This run uses the IHP SG13G2 PDK with a modified .lib file. The gates' delay, capacitance and power values were changed, so the results differ from those of the original IHP SG13G2. The other PDK files (.lef, .gds, wire RC) are unchanged.

## config.mk

```make
export PLATFORM = ihp-sg13g2
export DESIGN_NAME = io_input_reader
export DESIGN_NICKNAME = d
export VERILOG_FILES = /design/src/rtl/io_pkg.sv /design/src/rtl/io_sync_debounce.sv /design/src/rtl/io_input_reader.sv
export SDC_FILE = /design/constraint.sdc
export NUM_CORES = 1
export LEC_CHECK = 0
export BUFFER_PORTS_ARGS = -buffer_cell sg13g2_buf_4
export CORE_MARGIN = 20
export CORE_UTILIZATION = 48
export CTS_CLUSTER_DIAMETER = 200
export DETAILED_ROUTE_END_ITERATION = 12
export GPL_ROUTABILITY_DRIVEN = 0
export LIB_FILES = /design/modified/sg13g2_stdcell_typ_1p20V_25C.lib
export PLACE_DENSITY = 0.73
export SLEW_MARGIN = 20
export SYNTH_ARGS = -nofsm -noshare
export SYNTH_HDL_FRONTEND = slang
export SYNTH_SLANG_ARGS = --single-unit
```

## constraint.sdc

```tcl
create_clock -name clock -period 1.5 [get_ports clock]
set_clock_uncertainty 0.15 [all_clocks]
set_input_delay 0.15 -clock clock [delete_from_list [all_inputs] [get_ports clock]]
set_output_delay 0.15 -clock clock [all_outputs]
set_load 0.05 [all_outputs]
```

## src/rtl/io_pkg.sv

```systemverilog
// Shared definitions for the memory-mapped IO peripherals: window select bit,
// register offsets and the common pin-vector width.
package io_pkg;

  localparam int IO_SEL_BIT = 10;
  localparam int IO_DW      = 21;

  typedef enum logic [1:0] {
    IO_DATA   = 2'd0,
    IO_STATUS = 2'd1,
    IO_EDGES  = 2'd2,
    IO_RSVD   = 2'd3
  } io_reg_e;

endpackage

```

## src/rtl/io_sync_debounce.sv

```systemverilog
// Two-flop synchroniser plus per-vector debouncer; emits a one-cycle change
// mask in the same cycle the debounced value updates.
module io_sync_debounce
  import io_pkg::*;
#(
  parameter int DW         = IO_DW,
  parameter int DEB_CYCLES = 4
) (
  input  logic          clock,
  input  logic          reset_n,
  input  logic [DW-1:0] pin_in,
  output logic [DW-1:0] stable,
  output logic [DW-1:0] chg
);

  localparam int            CW      = $clog2(DEB_CYCLES);
  localparam logic [CW-1:0] CNT_MAX = CW'(DEB_CYCLES - 1);

  logic [DW-1:0] s1;
  logic [DW-1:0] s;
  logic [DW-1:0] cand;
  logic [CW-1:0] cnt;
  logic          settled;

  always_ff @(posedge clock or negedge reset_n) begin
    if (!reset_n) begin
      s1 <= '0;
      s  <= '0;
    end else begin
      s1 <= pin_in;
      s  <= s1;
    end
  end

  // The candidate must be seen unchanged for DEB_CYCLES samples after loading.
  assign settled = (s == cand) && (cnt == CNT_MAX);
  assign chg     = settled ? (cand ^ stable) : '0;

  always_ff @(posedge clock or negedge reset_n) begin
    if (!reset_n) begin
      cand   <= '0;
      cnt    <= '0;
      stable <= '0;
    end else if (s != cand) begin
      cand <= s;
      cnt  <= '0;
    end else if (cnt != CNT_MAX) begin
      cnt <= cnt + CW'(1);
    end else begin
      stable <= cand;
    end
  end

endmodule

```

## src/rtl/io_input_reader.sv

```systemverilog
// Read-side IO port on the data bus: debounced pin state, sticky change flags
// with write-1-to-clear, and the 1-cycle read mux between IO and data RAM.
module io_input_reader
  import io_pkg::*;
#(
  parameter int DW         = IO_DW,
  parameter int DEB_CYCLES = 4
) (
  input  logic          clock,
  input  logic          reset_n,
  input  logic          d_rw,
  input  logic [10:0]   daddr,
  input  logic [31:0]   ddata_w,
  input  logic [31:0]   mem0_dr,
  input  logic [DW-1:0] pin_in,
  output logic [31:0]   ddata_r,
  output logic          io_irq
);

  logic [DW-1:0] stable;
  logic [DW-1:0] chg;
  logic [DW-1:0] edges;
  logic [DW-1:0] clr;
  logic          io_sel;
  logic          edges_wr;
  io_reg_e       offset;
  logic [31:0]   io_rdata;
  logic [31:0]   io_q;
  logic          sel_q;
  logic          unused_bits;

  io_sync_debounce #(
    .DW         (DW),
    .DEB_CYCLES (DEB_CYCLES)
  ) u_sync_debounce (
    .clock   (clock),
    .reset_n (reset_n),
    .pin_in  (pin_in),
    .stable  (stable),
    .chg     (chg)
  );

  assign io_sel      = daddr[IO_SEL_BIT];
  assign offset      = io_reg_e'(daddr[1:0]);
  assign edges_wr    = d_rw && io_sel && (offset == IO_EDGES);
  assign clr         = edges_wr ? ddata_w[DW-1:0] : '0;
  assign unused_bits = ^{daddr[9:2], ddata_w[31:DW]};

  // New changes are OR-ed in after the clear so a simultaneous set survives.
  always_ff @(posedge clock or negedge reset_n) begin
    if (!reset_n) begin
      edges <= '0;
    end else begin
      edges <= (edges & ~clr) | chg;
    end
  end

  assign io_irq = |edges;

  always_comb begin
    io_rdata = '0;
    case (offset)
      IO_DATA:   io_rdata[DW-1:0] = stable;
      IO_STATUS: io_rdata[0]      = io_irq;
      IO_EDGES:  io_rdata[DW-1:0] = edges;
      default:   io_rdata         = '0;
    endcase
  end

  always_ff @(posedge clock or negedge reset_n) begin
    if (!reset_n) begin
      sel_q <= 1'b0;
      io_q  <= '0;
    end else begin
      sel_q <= io_sel;
      io_q  <= io_rdata;
    end
  end

  assign ddata_r = sel_q ? io_q : mem0_dr;

endmodule
```

## ihp-sg13g2_excerpts/config.mk

```make
# Excerpt of ihp-sg13g2/config.mk
# A value set with ?= is a default, which the design's own settings replace.
export DONT_USE_CELLS += \
sg13g2_lgcp_1 \
sg13g2_sighold \
sg13g2_slgcp_1 \
sg13g2_dfrbp_2
export CORE_MARGIN ?= 17.5
export PLACE_DENSITY ?= 0.65
export MIN_ROUTING_LAYER    ?= Metal2
export MAX_ROUTING_LAYER    ?= Metal5
```

## ihp-sg13g2_excerpts/tech.lef

```lef
# Excerpt of ihp-sg13g2/lef/sg13g2_tech.lef
LAYER Metal1
  TYPE ROUTING ;
  DIRECTION HORIZONTAL ;
  PITCH 0.42 ;
  WIDTH 0.16 ;
END Metal1
LAYER Metal2
  TYPE ROUTING ;
  DIRECTION VERTICAL ;
  PITCH 0.48 ;
  WIDTH 0.20 ;
END Metal2
LAYER Metal3
  TYPE ROUTING ;
  DIRECTION HORIZONTAL ;
  PITCH 0.42 ;
  WIDTH 0.20 ;
END Metal3
LAYER Metal4
  TYPE ROUTING ;
  DIRECTION VERTICAL ;
  PITCH 0.48 ;
  WIDTH 0.20 ;
END Metal4
LAYER Metal5
  TYPE ROUTING ;
  DIRECTION HORIZONTAL ;
  PITCH 0.42 ;
  WIDTH 0.20 ;
END Metal5
# Excerpt of ihp-sg13g2/lef/sg13g2_stdcell.lef
SITE CoreSite
  CLASS CORE ;
  SIZE 0.48 BY 3.78 ;
END CoreSite
```

## ihp-sg13g2_excerpts/setRC.tcl

```tcl
# Excerpt of ihp-sg13g2/setRC.tcl
# Resistance in kohm and capacitance in pF, per um of wire. Final timing uses extracted values instead.
set_layer_rc -layer Metal2 -resistance 2.53519E-03 -capacitance 1.69121E-04
set_layer_rc -layer Metal3 -resistance 1.54329E-03 -capacitance 1.82832E-04
set_layer_rc -layer Metal4 -resistance 6.31424E-04 -capacitance 1.66454E-04
set_layer_rc -layer Metal5 -resistance 6.84051E-04 -capacitance 8.57431E-05
set_wire_rc -signal -resistance 2.07259E-03 -capacitance 1.73072E-04
set_wire_rc -clock -resistance 2.48603E-03 -capacitance 1.44812E-04
```

## ihp-sg13g2_excerpts/modified/cells.lib

```liberty
/* Modified .lib (not the original IHP SG13G2 values) */
/* An excerpt, not the whole library; the values are the modified ones that the flow read. Cells:
   for some kinds of gate, the type with the most total area after synthesis (run 1). It also covers
   part of the worst setup path after layout (run 1). Delay tables are given for some arcs of that
   path, cut to the rows and columns near its slews and loads. The other tables are samples, cut to
   their first index points. Other cells, attributes and tables are omitted. */
/* /design/modified/sg13g2_stdcell_typ_1p20V_25C.lib (modified) */
library (sg13g2_stdcell_typ_1p20V_25C) {
  delay_model : table_lookup;
  capacitive_load_unit (1,pf);
  leakage_power_unit : "1pW";
  time_unit : "1ns";
  voltage_unit : "1V";
  nom_voltage : 1.2;
  power_lut_template (POWER_7x7ds1) {
    variable_1 : input_transition_time;
    variable_2 : total_output_net_capacitance;
  }
  lu_table_template (TIMING_DELAY_7x7ds1) {
    variable_1 : input_net_transition;
    variable_2 : total_output_net_capacitance;
  }
  power_lut_template (passive_POWER_7x1ds1) {
    variable_1 : input_transition_time;
  }
  cell (sg13g2_a21oi_1) {
    area : 9.072;
    cell_leakage_power : 83.5682;
    pin (Y) {
      direction : "output";
      function : "!((A1*A2)+B1)";
      timing () {
        related_pin : "A1";
        timing_sense : negative_unate;
        timing_type : combinational;
        cell_rise (TIMING_DELAY_7x7ds1) {
          index_1 ("0.0186, 0.0966, 0.174");
          index_2 ("0.001, 0.0234");
          values ( \
            "0.0384664, 0.146536", \
            "0.0595712, 0.173153", \
            "0.071124, 0.195531" \
          );
        }
      }
    }
    pin (A1) {
      direction : "input";
      capacitance : 0.00256183;
      rise_capacitance : 0.00253803;
      fall_capacitance : 0.00258563;
    }
    pin (A2) {
      direction : "input";
      capacitance : 0.00259207;
      rise_capacitance : 0.00263145;
      fall_capacitance : 0.00255269;
    }
    pin (B1) {
      direction : "input";
      capacitance : 0.00244655;
      rise_capacitance : 0.00250648;
      fall_capacitance : 0.00238662;
    }
  }
  cell (sg13g2_buf_1) {
    area : 7.2576;
    cell_leakage_power : 93.7694;
    pin (X) {
      direction : "output";
      function : "A";
    }
    pin (A) {
      direction : "input";
      capacitance : 0.00287451;
      rise_capacitance : 0.00291177;
      fall_capacitance : 0.00283724;
    }
  }
  cell (sg13g2_buf_8) {
    area : 23.5872;
    pin (X) {
      direction : "output";
      function : "A";
      timing () {
        related_pin : "A";
        timing_sense : positive_unate;
        timing_type : combinational;
        cell_fall (TIMING_DELAY_7x7ds1) {
          index_1 ("0.0186, 0.0966");
          index_2 ("0.001, 0.1872, 0.312");
          values ( \
            "0.0800618, 0.163302, 0.208664", \
            "0.127251, 0.212028, 0.257466" \
          );
        }
      }
    }
    pin (A) {
      direction : "input";
      capacitance : 0.0108785;
      rise_capacitance : 0.0110602;
      fall_capacitance : 0.0106969;
    }
  }
  cell (sg13g2_dfrbpq_1) {
    area : 48.9888;
    cell_leakage_power : 571.778;
    pin (Q) {
      direction : "output";
      function : "IQ";
    }
    pin (CLK) {
      direction : "input";
      capacitance : 0.0034621;
      rise_capacitance : 0.00371169;
      fall_capacitance : 0.00317091;
      internal_power () {
        rise_power (passive_POWER_7x1ds1) {
          index_1 ("0.0186, 0.0966");
          values ( \
            "0.0104945, 0.0101275" \
          );
        }
      }
    }
    pin (D) {
      direction : "input";
      capacitance : 0.00177452;
      rise_capacitance : 0.00176191;
      fall_capacitance : 0.00178715;
    }
    pin (RESET_B) {
      direction : "input";
      capacitance : 0.00635832;
      rise_capacitance : 0.00637074;
      fall_capacitance : 0.00634798;
    }
    ff (IQ,IQN) {
      clear : "RESET_B'";
      clocked_on : "CLK";
      next_state : "D";
    }
  }
  cell (sg13g2_dfrbpq_2) {
    area : 50.8032;
    pin (Q) {
      direction : "output";
      function : "IQ";
      timing () {
        related_pin : "CLK";
        timing_sense : non_unate;
        timing_type : rising_edge;
        cell_fall (TIMING_DELAY_7x7ds1) {
          index_1 ("0.0186, 0.0966, 0.174");
          index_2 ("0.001, 0.0468");
          values ( \
            "0.145113, 0.199377", \
            "0.177805, 0.232006", \
            "0.199829, 0.254026" \
          );
        }
      }
    }
    pin (CLK) {
      direction : "input";
      capacitance : 0.00347382;
      rise_capacitance : 0.00372384;
      fall_capacitance : 0.00318214;
    }
    pin (D) {
      direction : "input";
      capacitance : 0.0017791;
      rise_capacitance : 0.00176666;
      fall_capacitance : 0.00179155;
    }
    pin (RESET_B) {
      direction : "input";
      capacitance : 0.0064134;
      rise_capacitance : 0.00642635;
      fall_capacitance : 0.00640261;
    }
    ff (IQ,IQN) {
      clear : "RESET_B'";
      clocked_on : "CLK";
      next_state : "D";
    }
  }
  cell (sg13g2_inv_1) {
    area : 5.4432;
    cell_leakage_power : 57.9629;
    pin (Y) {
      direction : "output";
      function : "!(A)";
      timing () {
        related_pin : "A";
        timing_sense : negative_unate;
        timing_type : combinational;
        cell_rise (TIMING_DELAY_7x7ds1) {
          index_1 ("0.0186, 0.0966");
          index_2 ("0.001, 0.0234, 0.039");
          values ( \
            "0.0271454, 0.112064, 0.169141", \
            "0.0525801, 0.16814, 0.227491" \
          );
        }
      }
    }
    pin (A) {
      direction : "input";
      capacitance : 0.0028101;
      rise_capacitance : 0.00286082;
      fall_capacitance : 0.0027594;
    }
  }
  cell (sg13g2_mux2_1) {
    area : 18.144;
    cell_leakage_power : 140.413;
    pin (X) {
      direction : "output";
      function : "(!S*A0)+(S*A1)";
      timing () {
        related_pin : "A0";
        timing_sense : positive_unate;
        timing_type : combinational;
        cell_rise (TIMING_DELAY_7x7ds1) {
          index_1 ("0.0186, 0.0966, 0.174");
          index_2 ("0.001, 0.0234, 0.039");
          values ( \
            "0.104202, 0.197346, 0.255893", \
            "0.151042, 0.244625, 0.3033", \
            "0.182917, 0.277677, 0.336541" \
          );
        }
      }
      internal_power () {
        related_pin : "S";
        rise_power (POWER_7x7ds1) {
          index_1 ("0.0186, 0.0966, 0.174");
          index_2 ("0.001, 0.0234, 0.039");
          values ( \
            "0.00934907, 0.00974109, 0.00976942", \
            "0.00925499, 0.00962713, 0.00968728", \
            "0.00922286, 0.00952207, 0.00958552" \
          );
        }
      }
    }
    pin (A0) {
      direction : "input";
      capacitance : 0.00289177;
      rise_capacitance : 0.00293593;
      fall_capacitance : 0.0028476;
    }
    pin (A1) {
      direction : "input";
      capacitance : 0.00299999;
      rise_capacitance : 0.00304398;
      fall_capacitance : 0.00295601;
    }
    pin (S) {
      direction : "input";
      capacitance : 0.00525232;
      rise_capacitance : 0.00530045;
      fall_capacitance : 0.00520419;
    }
  }
  cell (sg13g2_nand2b_1) {
    area : 9.072;
    cell_leakage_power : 96.4635;
    pin (Y) {
      direction : "output";
      function : "!(!A_N*B)";
    }
    pin (A_N) {
      direction : "input";
      capacitance : 0.00269062;
      rise_capacitance : 0.00272652;
      fall_capacitance : 0.00265471;
    }
    pin (B) {
      direction : "input";
      capacitance : 0.00363044;
      rise_capacitance : 0.00377245;
      fall_capacitance : 0.00348845;
    }
  }
  cell (sg13g2_nand4_1) {
    area : 10.8864;
    pin (Y) {
      direction : "output";
      function : "!(A*B*C*D)";
      timing () {
        related_pin : "A";
        timing_sense : negative_unate;
        timing_type : combinational;
        cell_fall (TIMING_DELAY_7x7ds1) {
          index_1 ("0.174, 0.3294");
          index_2 ("0.001, 0.0234");
          values ( \
            "0.11289, 0.336047", \
            "0.142152, 0.402735" \
          );
        }
      }
    }
    pin (A) {
      direction : "input";
      capacitance : 0.00344524;
      rise_capacitance : 0.00348296;
      fall_capacitance : 0.0034075;
    }
    pin (B) {
      direction : "input";
      capacitance : 0.00361241;
      rise_capacitance : 0.00372838;
      fall_capacitance : 0.00349643;
    }
    pin (C) {
      direction : "input";
      capacitance : 0.00363488;
      rise_capacitance : 0.0037661;
      fall_capacitance : 0.00350366;
    }
    pin (D) {
      direction : "input";
      capacitance : 0.00359921;
      rise_capacitance : 0.00374552;
      fall_capacitance : 0.0034529;
    }
  }
  cell (sg13g2_nor2b_1) {
    area : 9.072;
    cell_leakage_power : 118.535;
    pin (Y) {
      direction : "output";
      function : "!(A+!B_N)";
    }
    pin (A) {
      direction : "input";
      capacitance : 0.00274807;
      rise_capacitance : 0.00281754;
      fall_capacitance : 0.00267861;
    }
    pin (B_N) {
      direction : "input";
      capacitance : 0.00212997;
      rise_capacitance : 0.00215836;
      fall_capacitance : 0.0021016;
    }
  }
  cell (sg13g2_nor4_2) {
    area : 21.7728;
    pin (Y) {
      direction : "output";
      function : "!(A+B+C+D)";
      timing () {
        related_pin : "A";
        timing_sense : negative_unate;
        timing_type : combinational;
        cell_rise (TIMING_DELAY_7x7ds1) {
          index_1 ("0.0186, 0.0966");
          index_2 ("0.001, 0.0468");
          values ( \
            "0.126773, 0.44017", \
            "0.155792, 0.469817" \
          );
        }
      }
    }
    pin (A) {
      direction : "input";
      capacitance : 0.00541335;
      rise_capacitance : 0.00535081;
      fall_capacitance : 0.00547588;
    }
    pin (B) {
      direction : "input";
      capacitance : 0.00537413;
      rise_capacitance : 0.00535782;
      fall_capacitance : 0.00539043;
    }
    pin (C) {
      direction : "input";
      capacitance : 0.00533174;
      rise_capacitance : 0.00535814;
      fall_capacitance : 0.00530533;
    }
    pin (D) {
      direction : "input";
      capacitance : 0.00520193;
      rise_capacitance : 0.00537556;
      fall_capacitance : 0.0050283;
    }
  }
  cell (sg13g2_o21ai_1) {
    area : 9.072;
    cell_leakage_power : 75.984;
    pin (Y) {
      direction : "output";
      function : "!((A1+A2)*B1)";
      timing () {
        related_pin : "A1";
        timing_sense : negative_unate;
        timing_type : combinational;
        cell_rise (TIMING_DELAY_7x7ds1) {
          index_1 ("0.0186, 0.0966, 0.174");
          index_2 ("0.001, 0.0234, 0.039");
          values ( \
            "0.0541416, 0.181138, 0.268097", \
            "0.0772321, 0.207386, 0.294574", \
            "0.092246, 0.22985, 0.317357" \
          );
        }
      }
    }
    pin (A1) {
      direction : "input";
      capacitance : 0.0032704;
      rise_capacitance : 0.00336025;
      fall_capacitance : 0.00318055;
    }
    pin (A2) {
      direction : "input";
      capacitance : 0.00324038;
      rise_capacitance : 0.00342171;
      fall_capacitance : 0.00305905;
    }
    pin (B1) {
      direction : "input";
      capacitance : 0.00311334;
      rise_capacitance : 0.00320063;
      fall_capacitance : 0.00302605;
    }
  }
  cell (sg13g2_or4_1) {
    area : 14.5152;
    cell_leakage_power : 79.4298;
    pin (X) {
      direction : "output";
      function : "(A+B+C+D)";
      timing () {
        related_pin : "C";
        timing_sense : positive_unate;
        timing_type : combinational;
        cell_fall (TIMING_DELAY_7x7ds1) {
          index_1 ("0.0966, 0.174");
          index_2 ("0.001, 0.0234");
          values ( \
            "0.178434, 0.259603", \
            "0.198305, 0.280268" \
          );
        }
      }
    }
    pin (A) {
      direction : "input";
      capacitance : 0.00217379;
      rise_capacitance : 0.00218486;
      fall_capacitance : 0.00216273;
    }
    pin (B) {
      direction : "input";
      capacitance : 0.00209761;
      rise_capacitance : 0.00212709;
      fall_capacitance : 0.00206813;
    }
    pin (C) {
      direction : "input";
      capacitance : 0.00207009;
      rise_capacitance : 0.00211291;
      fall_capacitance : 0.00202727;
    }
    pin (D) {
      direction : "input";
      capacitance : 0.00200112;
      rise_capacitance : 0.00208872;
      fall_capacitance : 0.00191353;
    }
  }
  cell (sg13g2_xnor2_1) {
    area : 14.5152;
    cell_leakage_power : 155.814;
    pin (Y) {
      direction : "output";
      function : "!(A^B)";
      timing () {
        related_pin : "A";
        timing_sense : non_unate;
        timing_type : combinational;
        cell_rise (TIMING_DELAY_7x7ds1) {
          index_1 ("0.0186, 0.0966, 0.174");
          index_2 ("0.001, 0.0234");
          values ( \
            "0.0407971, 0.139811", \
            "0.0614534, 0.163937", \
            "0.0742854, 0.184775" \
          );
        }
      }
      internal_power () {
        related_pin : "B";
        rise_power (POWER_7x7ds1) {
          index_1 ("0.0186, 0.0966, 0.174");
          index_2 ("0.001, 0.0234, 0.039");
          values ( \
            "0.012807, 0.0127538, 0.0124632", \
            "0.0122641, 0.0125179, 0.0124563", \
            "0.0122731, 0.0125404, 0.0124519" \
          );
        }
      }
    }
    pin (A) {
      direction : "input";
      capacitance : 0.00719589;
      rise_capacitance : 0.00723837;
      fall_capacitance : 0.00715341;
    }
    pin (B) {
      direction : "input";
      capacitance : 0.00651304;
      rise_capacitance : 0.0065403;
      fall_capacitance : 0.00648577;
    }
  }
}
```

The following results are with the modified .lib, not the original.
# == The excerpt's cells in the synthesized netlist (run 1) ==
# synth_cell_usage
cell_type,n,total_area_um2
dfrbpq_1,129,6319.6
mux2_1,42,762.0
xnor2_1,37,537.1
o21ai_1,44,399.2
buf_1,33,239.5
a21oi_1,22,199.6
nand2b_1,20,181.4
inv_1,24,130.6
nor2b_1,11,99.8
nand4_1,7,76.2
or4_1,2,29.0
nor4_2,1,21.8
types not in the excerpt (11),40,440.9
total,412,9436.7

# == Worst setup path after layout (run 1), arc by arc ==
# With extracted wires. A load is pins plus wire; the timer also models wire resistance, so a delay can differ from the table's value at that load.
# layout_launch
path_type,reg-to-output
launch_clock_arrival_ns,0.5308
# layout_path_arcs
cell_type,arc,edge_in_out,wire_delay_in_ns,input_slew_ns,fanout,load_cap_pF,cell_delay_ns,out_arrival_ns
dfrbpq_2,CLK to Q,rise to fall,0.0000,0.0313,2,0.0124,0.1639,0.6946
nor4_2,A to Y,fall to rise,0.0002,0.0281,1,0.0138,0.2181,0.9129
nand4_1,A to Y,rise to fall,0.0003,0.1953,1,0.0064,0.1719,1.0851
or4_1,C to X,fall to fall,0.0001,0.1415,2,0.0173,0.2490,1.3342
buf_8,A to X,fall to fall,0.0003,0.0838,1,0.0557,0.1438,1.4784
# layout_capture
arrival_ns,1.4794
required_time_ns,1.2000
path_slack_ns,-0.2794

The following results are with the modified .lib, not the original.
==> reports/results.ini, run 1 <==
[logic_synthesis]
synth.area.top_cells=dfrbpq_1 (67%), mux2_1 (8.1%), xnor2_1 (5.7%)
yosysTopAreaCellShare_pct=67.0
syn_area_sq_um=9440
syn_area_per_cell_sq_um=22.9
yosysUniqueCellTypes=23
synthCells=412
ys_seq_area_share_pct=67.0
synth_top_cell_by_area=dfrbpq_1
synth_fp_nets=511
ys_ff_latch=129
yosys_warnings=1

[routing]
dr.first_iter.drc_count=203
firstDrtPassIters=4
wirelength_mm=17.7
drc_errors=0
route.metal4.wl_um=456
wl_metal2_mm=9.94
vias_per_cell=5.66
ant_nets=0
vias=3736
dr_wl_metal3_mm=7.31
wire_per_inst_um=26.8

[setup_path]
cp_data_required_time_ps=1200
cp_max_fo=2
path_class=flop to primary output
cp.arrival_ps=1480
critPathTopFamily=simple AND/OR/NAND/NOR gates
cpMaxStageDelayCell=or4_1
crit_path_max_incr_delay_ps=250
start_kind=flop
cp_cell_sequence=nor4_2 -> nand4_1 -> or4_1 -> buf_8
critPathBufInv=1
critPathCaptureType=primary output

[power_and_ir_drop]
cellLeakagePower_nw=434
ir_drop_mv=13.2
p_per_area_nw_per_um2=812
total_power_mw=11.5

[grt]
grt.busiest_layer=Metal2
antenna_found_initial=0
first_global_vias=4003
grt.total_usage_pct=7.39
grt_pass1_wl_mm=27.4
metal4_usage_pct=0.0960
metal2_usage_pct=19.7
grt_max_degree=17
grtUsagemetal3_pct=10.8
grt.overflow.total=0

[floorplan]
ios=132
fp.dieW_um=180
nWellTaps=0
fp-row-count=36
die_h_um=180
start_util_pct=49.6
dieArea_sq_um=32500
core_area_sq_um=19000

[flow_run]
cap_violations=0

[sta]
drv_fanout=1
max_clock_freq_mhz=562
drv_slew=0
worstMarginPinSlew_ps=270
finalHoldViolCount=0
worst_slack_ps=-279
rsz0062_at_grt=true
finalCritPeriodShare_pct=119
slew_headroom_pct=89.2
setup_viol=71
post-route-min-period_ps=1780

[layout]
drive_gt1_share_pct=33.2
layout_commonest_cell=dfrbpq_1
postLayoutCellArea_sq_um=14100
final_cell_mix=dfrbpq_1 (116), buf_4 (104), buf_8 (49)
area_growth_pct=49.6
nNetsFinal=760
utilization_pct=74.3
diodes=0

[placed_design]
placed_area_sq_um=11200
hpwl_mm=11.8
port_buffers=112

[clock_tree]
tritoncts=built
cts.clk_slew.worst_paths_ps=30
cts_buffer_depth=3
cts_sinks=129
numCtsBuffers=49
htreeDepth=5
root_buffer=buf_8
clock_latency_ps=530

[outcome]
outcome=finished with violations
violations=fanout limit, setup timing

[worst_hold_path]
hp-class=flop to flop

sequential cells by signal, indices dropped and copies added (netlist names):
name / flops
u_sync_debounce.cnt: 2
sel_q: 1
u_sync_debounce.s: 21
u_sync_debounce.stable: 21
edges: 21
io_q: 21
u_sync_debounce.cand: 21
u_sync_debounce.s1: 21
cells in the mapped netlist (all sizes together):
master and instances:
nor2 2, xnor2 37, mux2 42, dfrbpq 129
nand2 20, nand4 7, nor4 4, nand3 2
o21ai 44, a21oi 22, nand2b 20, or4 2
or2 1, inv 24, xor2 5, buf 38
nor2b 11, nor3 2
worst paths after layout:
| kind | depth (start not counted) | slack, ps | start | end |
|---|---|---|---|---|
| setup / recovery | 4 | -280 | edges[11] | io_irq |
| hold / removal | 0 | 10 | u_sync_debounce.s1[20] | u_sync_debounce.s[20] |
| min in group asynchronous | 3 | 400 | reset_n | u_sync_debounce.s1[8] |
| max in group asynchronous | 4 | 450 | reset_n | u_sync_debounce.stable[20] |
| hold reg to reg | 0 | 10 | u_sync_debounce.s1[20] | u_sync_debounce.s[20] |
| setup reg to reg | 8 | -160 | u_sync_debounce.cand[5] | edges[15] |
where the power goes:
part / total (mW) / switching, mW / internal (mW)
Combinational: 0.875 / 0.355 / 0.520
Clock: 5.88 / 1.44 / 4.45
Sequential: 4.71 / 0.0952 / 4.61
Total: 11.5 / 1.89 / 9.58
per-layer routing:
| metal | vias to the layer above | part of all wire [%] |
|---|---|---|
| Metal3 | 71 | 41 |
| Metal4 | 0 | 2.6 |
| Metal5 | - | 0 |
| Metal2 | 1708 | 56 |
| Metal1 | 1957 | - |
worst reg2reg max path, delay by kind of cell (launching register included):
kind | cells | stage delay [ps]
xor+xnor | 1 | 100
flops | 1 | 190
simple gates | 3 | 560
compound gates | 1 | 80
buf+inv | 3 | 470
cell families (layout without fill, tap and decap cells):
logic type / count (synthesis) / count (layout) / synth area share, %
XOR/XNOR: 42 / 42 / 6.46
multiplexers: 42 / 42 / 8.08
AND/OR/NAND/NOR: 71 / 71 / 6.92
AO/OA/AOI/OAI: 66 / 66 / 6.34
buffers and inverters: 62 / 310 / 5.23
flip-flops: 129 / 129 / 67.0
what timing repair did:
item | in CTS | in global routing
endpoints found under the setup margin | 59 | 75
hold endpoints to repair | 94 | 0
gates cloned | 0 | 0
resized for setup | 43 | 21
setup buffers | 6 | 7
pin swaps | 16 | 18
hold buffers | 47 | 0
area by class of cell:
| class | instances | area, sq um |
|---|---|---|
| inverters | 24 | 131 |
| multi-input cells | 221 | 2680 |
| fillers | 698 | 4890 |
| clock buffers | 50 | 1510 |
| repair buffers | 236 | 3450 |
| flip-flops and latches | 129 | 6340 |
through the flow:
stage	TNS (ps)	cells	hold WS, ps	setup WS [ps]
2_1_floorplan	0	412	10.2	91.1
3_3_place_gp	-1.86	549	10.6	-0.984
3_5_place_dp	-886	550	10.7	-49.8
4_1_cts	-5290	653	10.4	-319
5_1_grt	-11170	660	21.2	-374
6_report	-6770	660	14.4	-279
Note: power is estimated with default switching activity, not from simulation.
==> inputs of run 2 (changes only) <==
- CORE_UTILIZATION: 48 -> 55
- PLACE_DENSITY: 0.73 -> 0.8
- SETUP_SLACK_MARGIN: default -> 0.15
- SLEW_MARGIN: 20 -> 40
- clock period: 1.5 -> 2.2 ns (I/O delays scaled with it)
The following results are with the modified .lib, not the original.
==> reports/results.ini, run 2 (same netlist as run 1, synthesis figures left out) <==
[sta]
fin_setup_tns_ps=0
slew_headroom_pct=81.7
worstMarginPinSlew_ps=460
rsz0062_at_grt=false
drv_slew=0
drv_fanout=1
max_clock_freq_mhz=522
setup_viol=0
finalHoldViolCount=0
post-route-min-period_ps=1920
finalCritPeriodShare_pct=87.1

[power_and_ir_drop]
p_clk_share_pct=37.5
p_per_area_nw_per_um2=468
seqPwrFrac_pct=52.8
ir_drop_mv=4.74
p_sw_mw=1.05
p_int_mw=5.01
cellLeakagePower_nw=316
combPwrFrac_pct=9.7
p_sw_share_pct=17.4

[clock_tree]
cts.clk_slew.worst_paths_ps=50
cts_sinks=129
htreeDepth=5
tritoncts=built
cts_buffer_depth=3
numCtsBuffers=49
root_buffer=buf_4
clock_latency_ps=620

[layout]
fin_cells=647
multi_input_area_sq_um=2650
num-fill-cells=534
layout_commonest_cell=buf_4
area_growth_pct=37.2
postLayoutCellArea_sq_um=13000
final_cell_mix=buf_4 (145), dfrbpq_1 (129), dlygate4sd3_1 (61)
seqCellArea_sq_um=6320
nNetsFinal=747
diodes=0
drive_gt1_share_pct=26.1

[outcome]
violations=fanout limit
outcome=finished with violations

[setup_path]
cp_data_required_time_ps=1830
path_class=flop to primary output
start_kind=flop
cp.arrival_ps=1550
cp_max_fo=8
critPathCaptureType=primary output

[flow_run]
cap_violations=0

[routing]
vias_per_cell=5.72
dr.first_iter.drc_count=195
firstDrtPassIters=4
route.metal4.wl_um=854
wirelength_mm=18.0
wl_metal2_mm=9.64
wire_per_inst_um=27.8
dr_wl_metal3_mm=7.43
vias=3702
ant_nets=0
drc_errors=0

[grt]
grt.overflow.total=0
first_global_vias=3862
grt.total_usage_pct=8.51
grt_pass1_wl_mm=27.7
grt_max_degree=17
antenna_found_initial=0

[placed_design]
placed_area_sq_um=11100
hpwl_mm=12.1
port_buffers=112
placedCellCount=536

[floorplan]
dieArea_sq_um=29200
fp.dieW_um=171
start_util_pct=57.9
die_h_um=171
core_area_sq_um=16300
ios=132
fp-row-count=33
nWellTaps=0

[worst_hold_path]
hp-class=flop to flop

==> run 2: cell types whose count changed in the layout (fill, tap and decap cells not counted), moves of 12 or more <==
cell           before  now
buf_2              16    4
dfrbpq_1          116  129
dlygate4sd3_1      47   61
buf_4             104  145
buf_16             23    0
dfrbpq_2           13    0
buf_8              49   16
==> run 2: per-layer routing <==
| metal | share of wire, % | up-vias | GRT usage (%) |
|---|---|---|---|
| Metal4 | 4.8 | 4 | 0.188 |
| Metal5 | 0.24 | - | 0 |
| Metal1 | - | 1941 | - |
| Metal2 | 54 | 1641 | 23.0 |
| Metal3 | 41 | 116 | 12.2 |
==> run 2: layout make-up <==
cell class | count | share of cell area, %
Sequential cell | 129 | 48.8
Timing Repair Buffer | 223 | 23.1
Multi-Input combinational cell | 221 | 20.4
Clock buffer | 50 | 6.68
Inverter | 24 | 1.01
==> run 2: final timing paths <==
kind,startpoint,end,slack (ps),cells past startpoint
max in group asynchronous,reset_n,edges[2],850,5
max,sel_q,ddata_r[24],280,4
max reg2reg,u_sync_debounce.cand[0],edges[5],350,8
min,u_sync_debounce.s1[10],u_sync_debounce.s[10],20,0
min in group asynchronous,reset_n,u_sync_debounce.cand[1],360,3
min reg2reg,u_sync_debounce.s1[10],u_sync_debounce.s[10],20,0
==> run 2: stage by stage <==
stage | hold slack [ps] | utilization (%) | setup slack (ps) | power [mW]
finish | 18.2 | 79.5 | 284 | 6.06
global route | 1.55 | 79.5 | 157 | 6.23
CTS | 14.3 | 78.5 | 154 | 6.05
detailed placement | 10.7 | 67.9 | 406 | 3.70
global placement | 10.6 | 67.9 | 447 | 3.68
floorplan | 10.2 | - | 791 | 3.44
==> run 2: repair_timing <==
item,4_1_cts,5_1_grt
setup endpoints to repair,1,20
hold buffers,52,9
hold endpoints to repair,80,9
gates resized for setup,1,4
setup buffers,0,0
==> run 2: critical path: stages (launching register included) <==
cell	delay [ps]
dfrbpq_1	240
buf_1	180
buf_2	180
nor2b_1	130
buf_4	210
==> run 2: power by group through the flow <==
stage	clock [mW]	sequential (mW)	combinational (mW)
floorplan	0	3.21	0.224
global placement	0	3.23	0.449
detailed placement	0	3.23	0.462
CTS	2.29	3.20	0.563
global route	2.40	3.21	0.624
finish	2.27	3.20	0.586
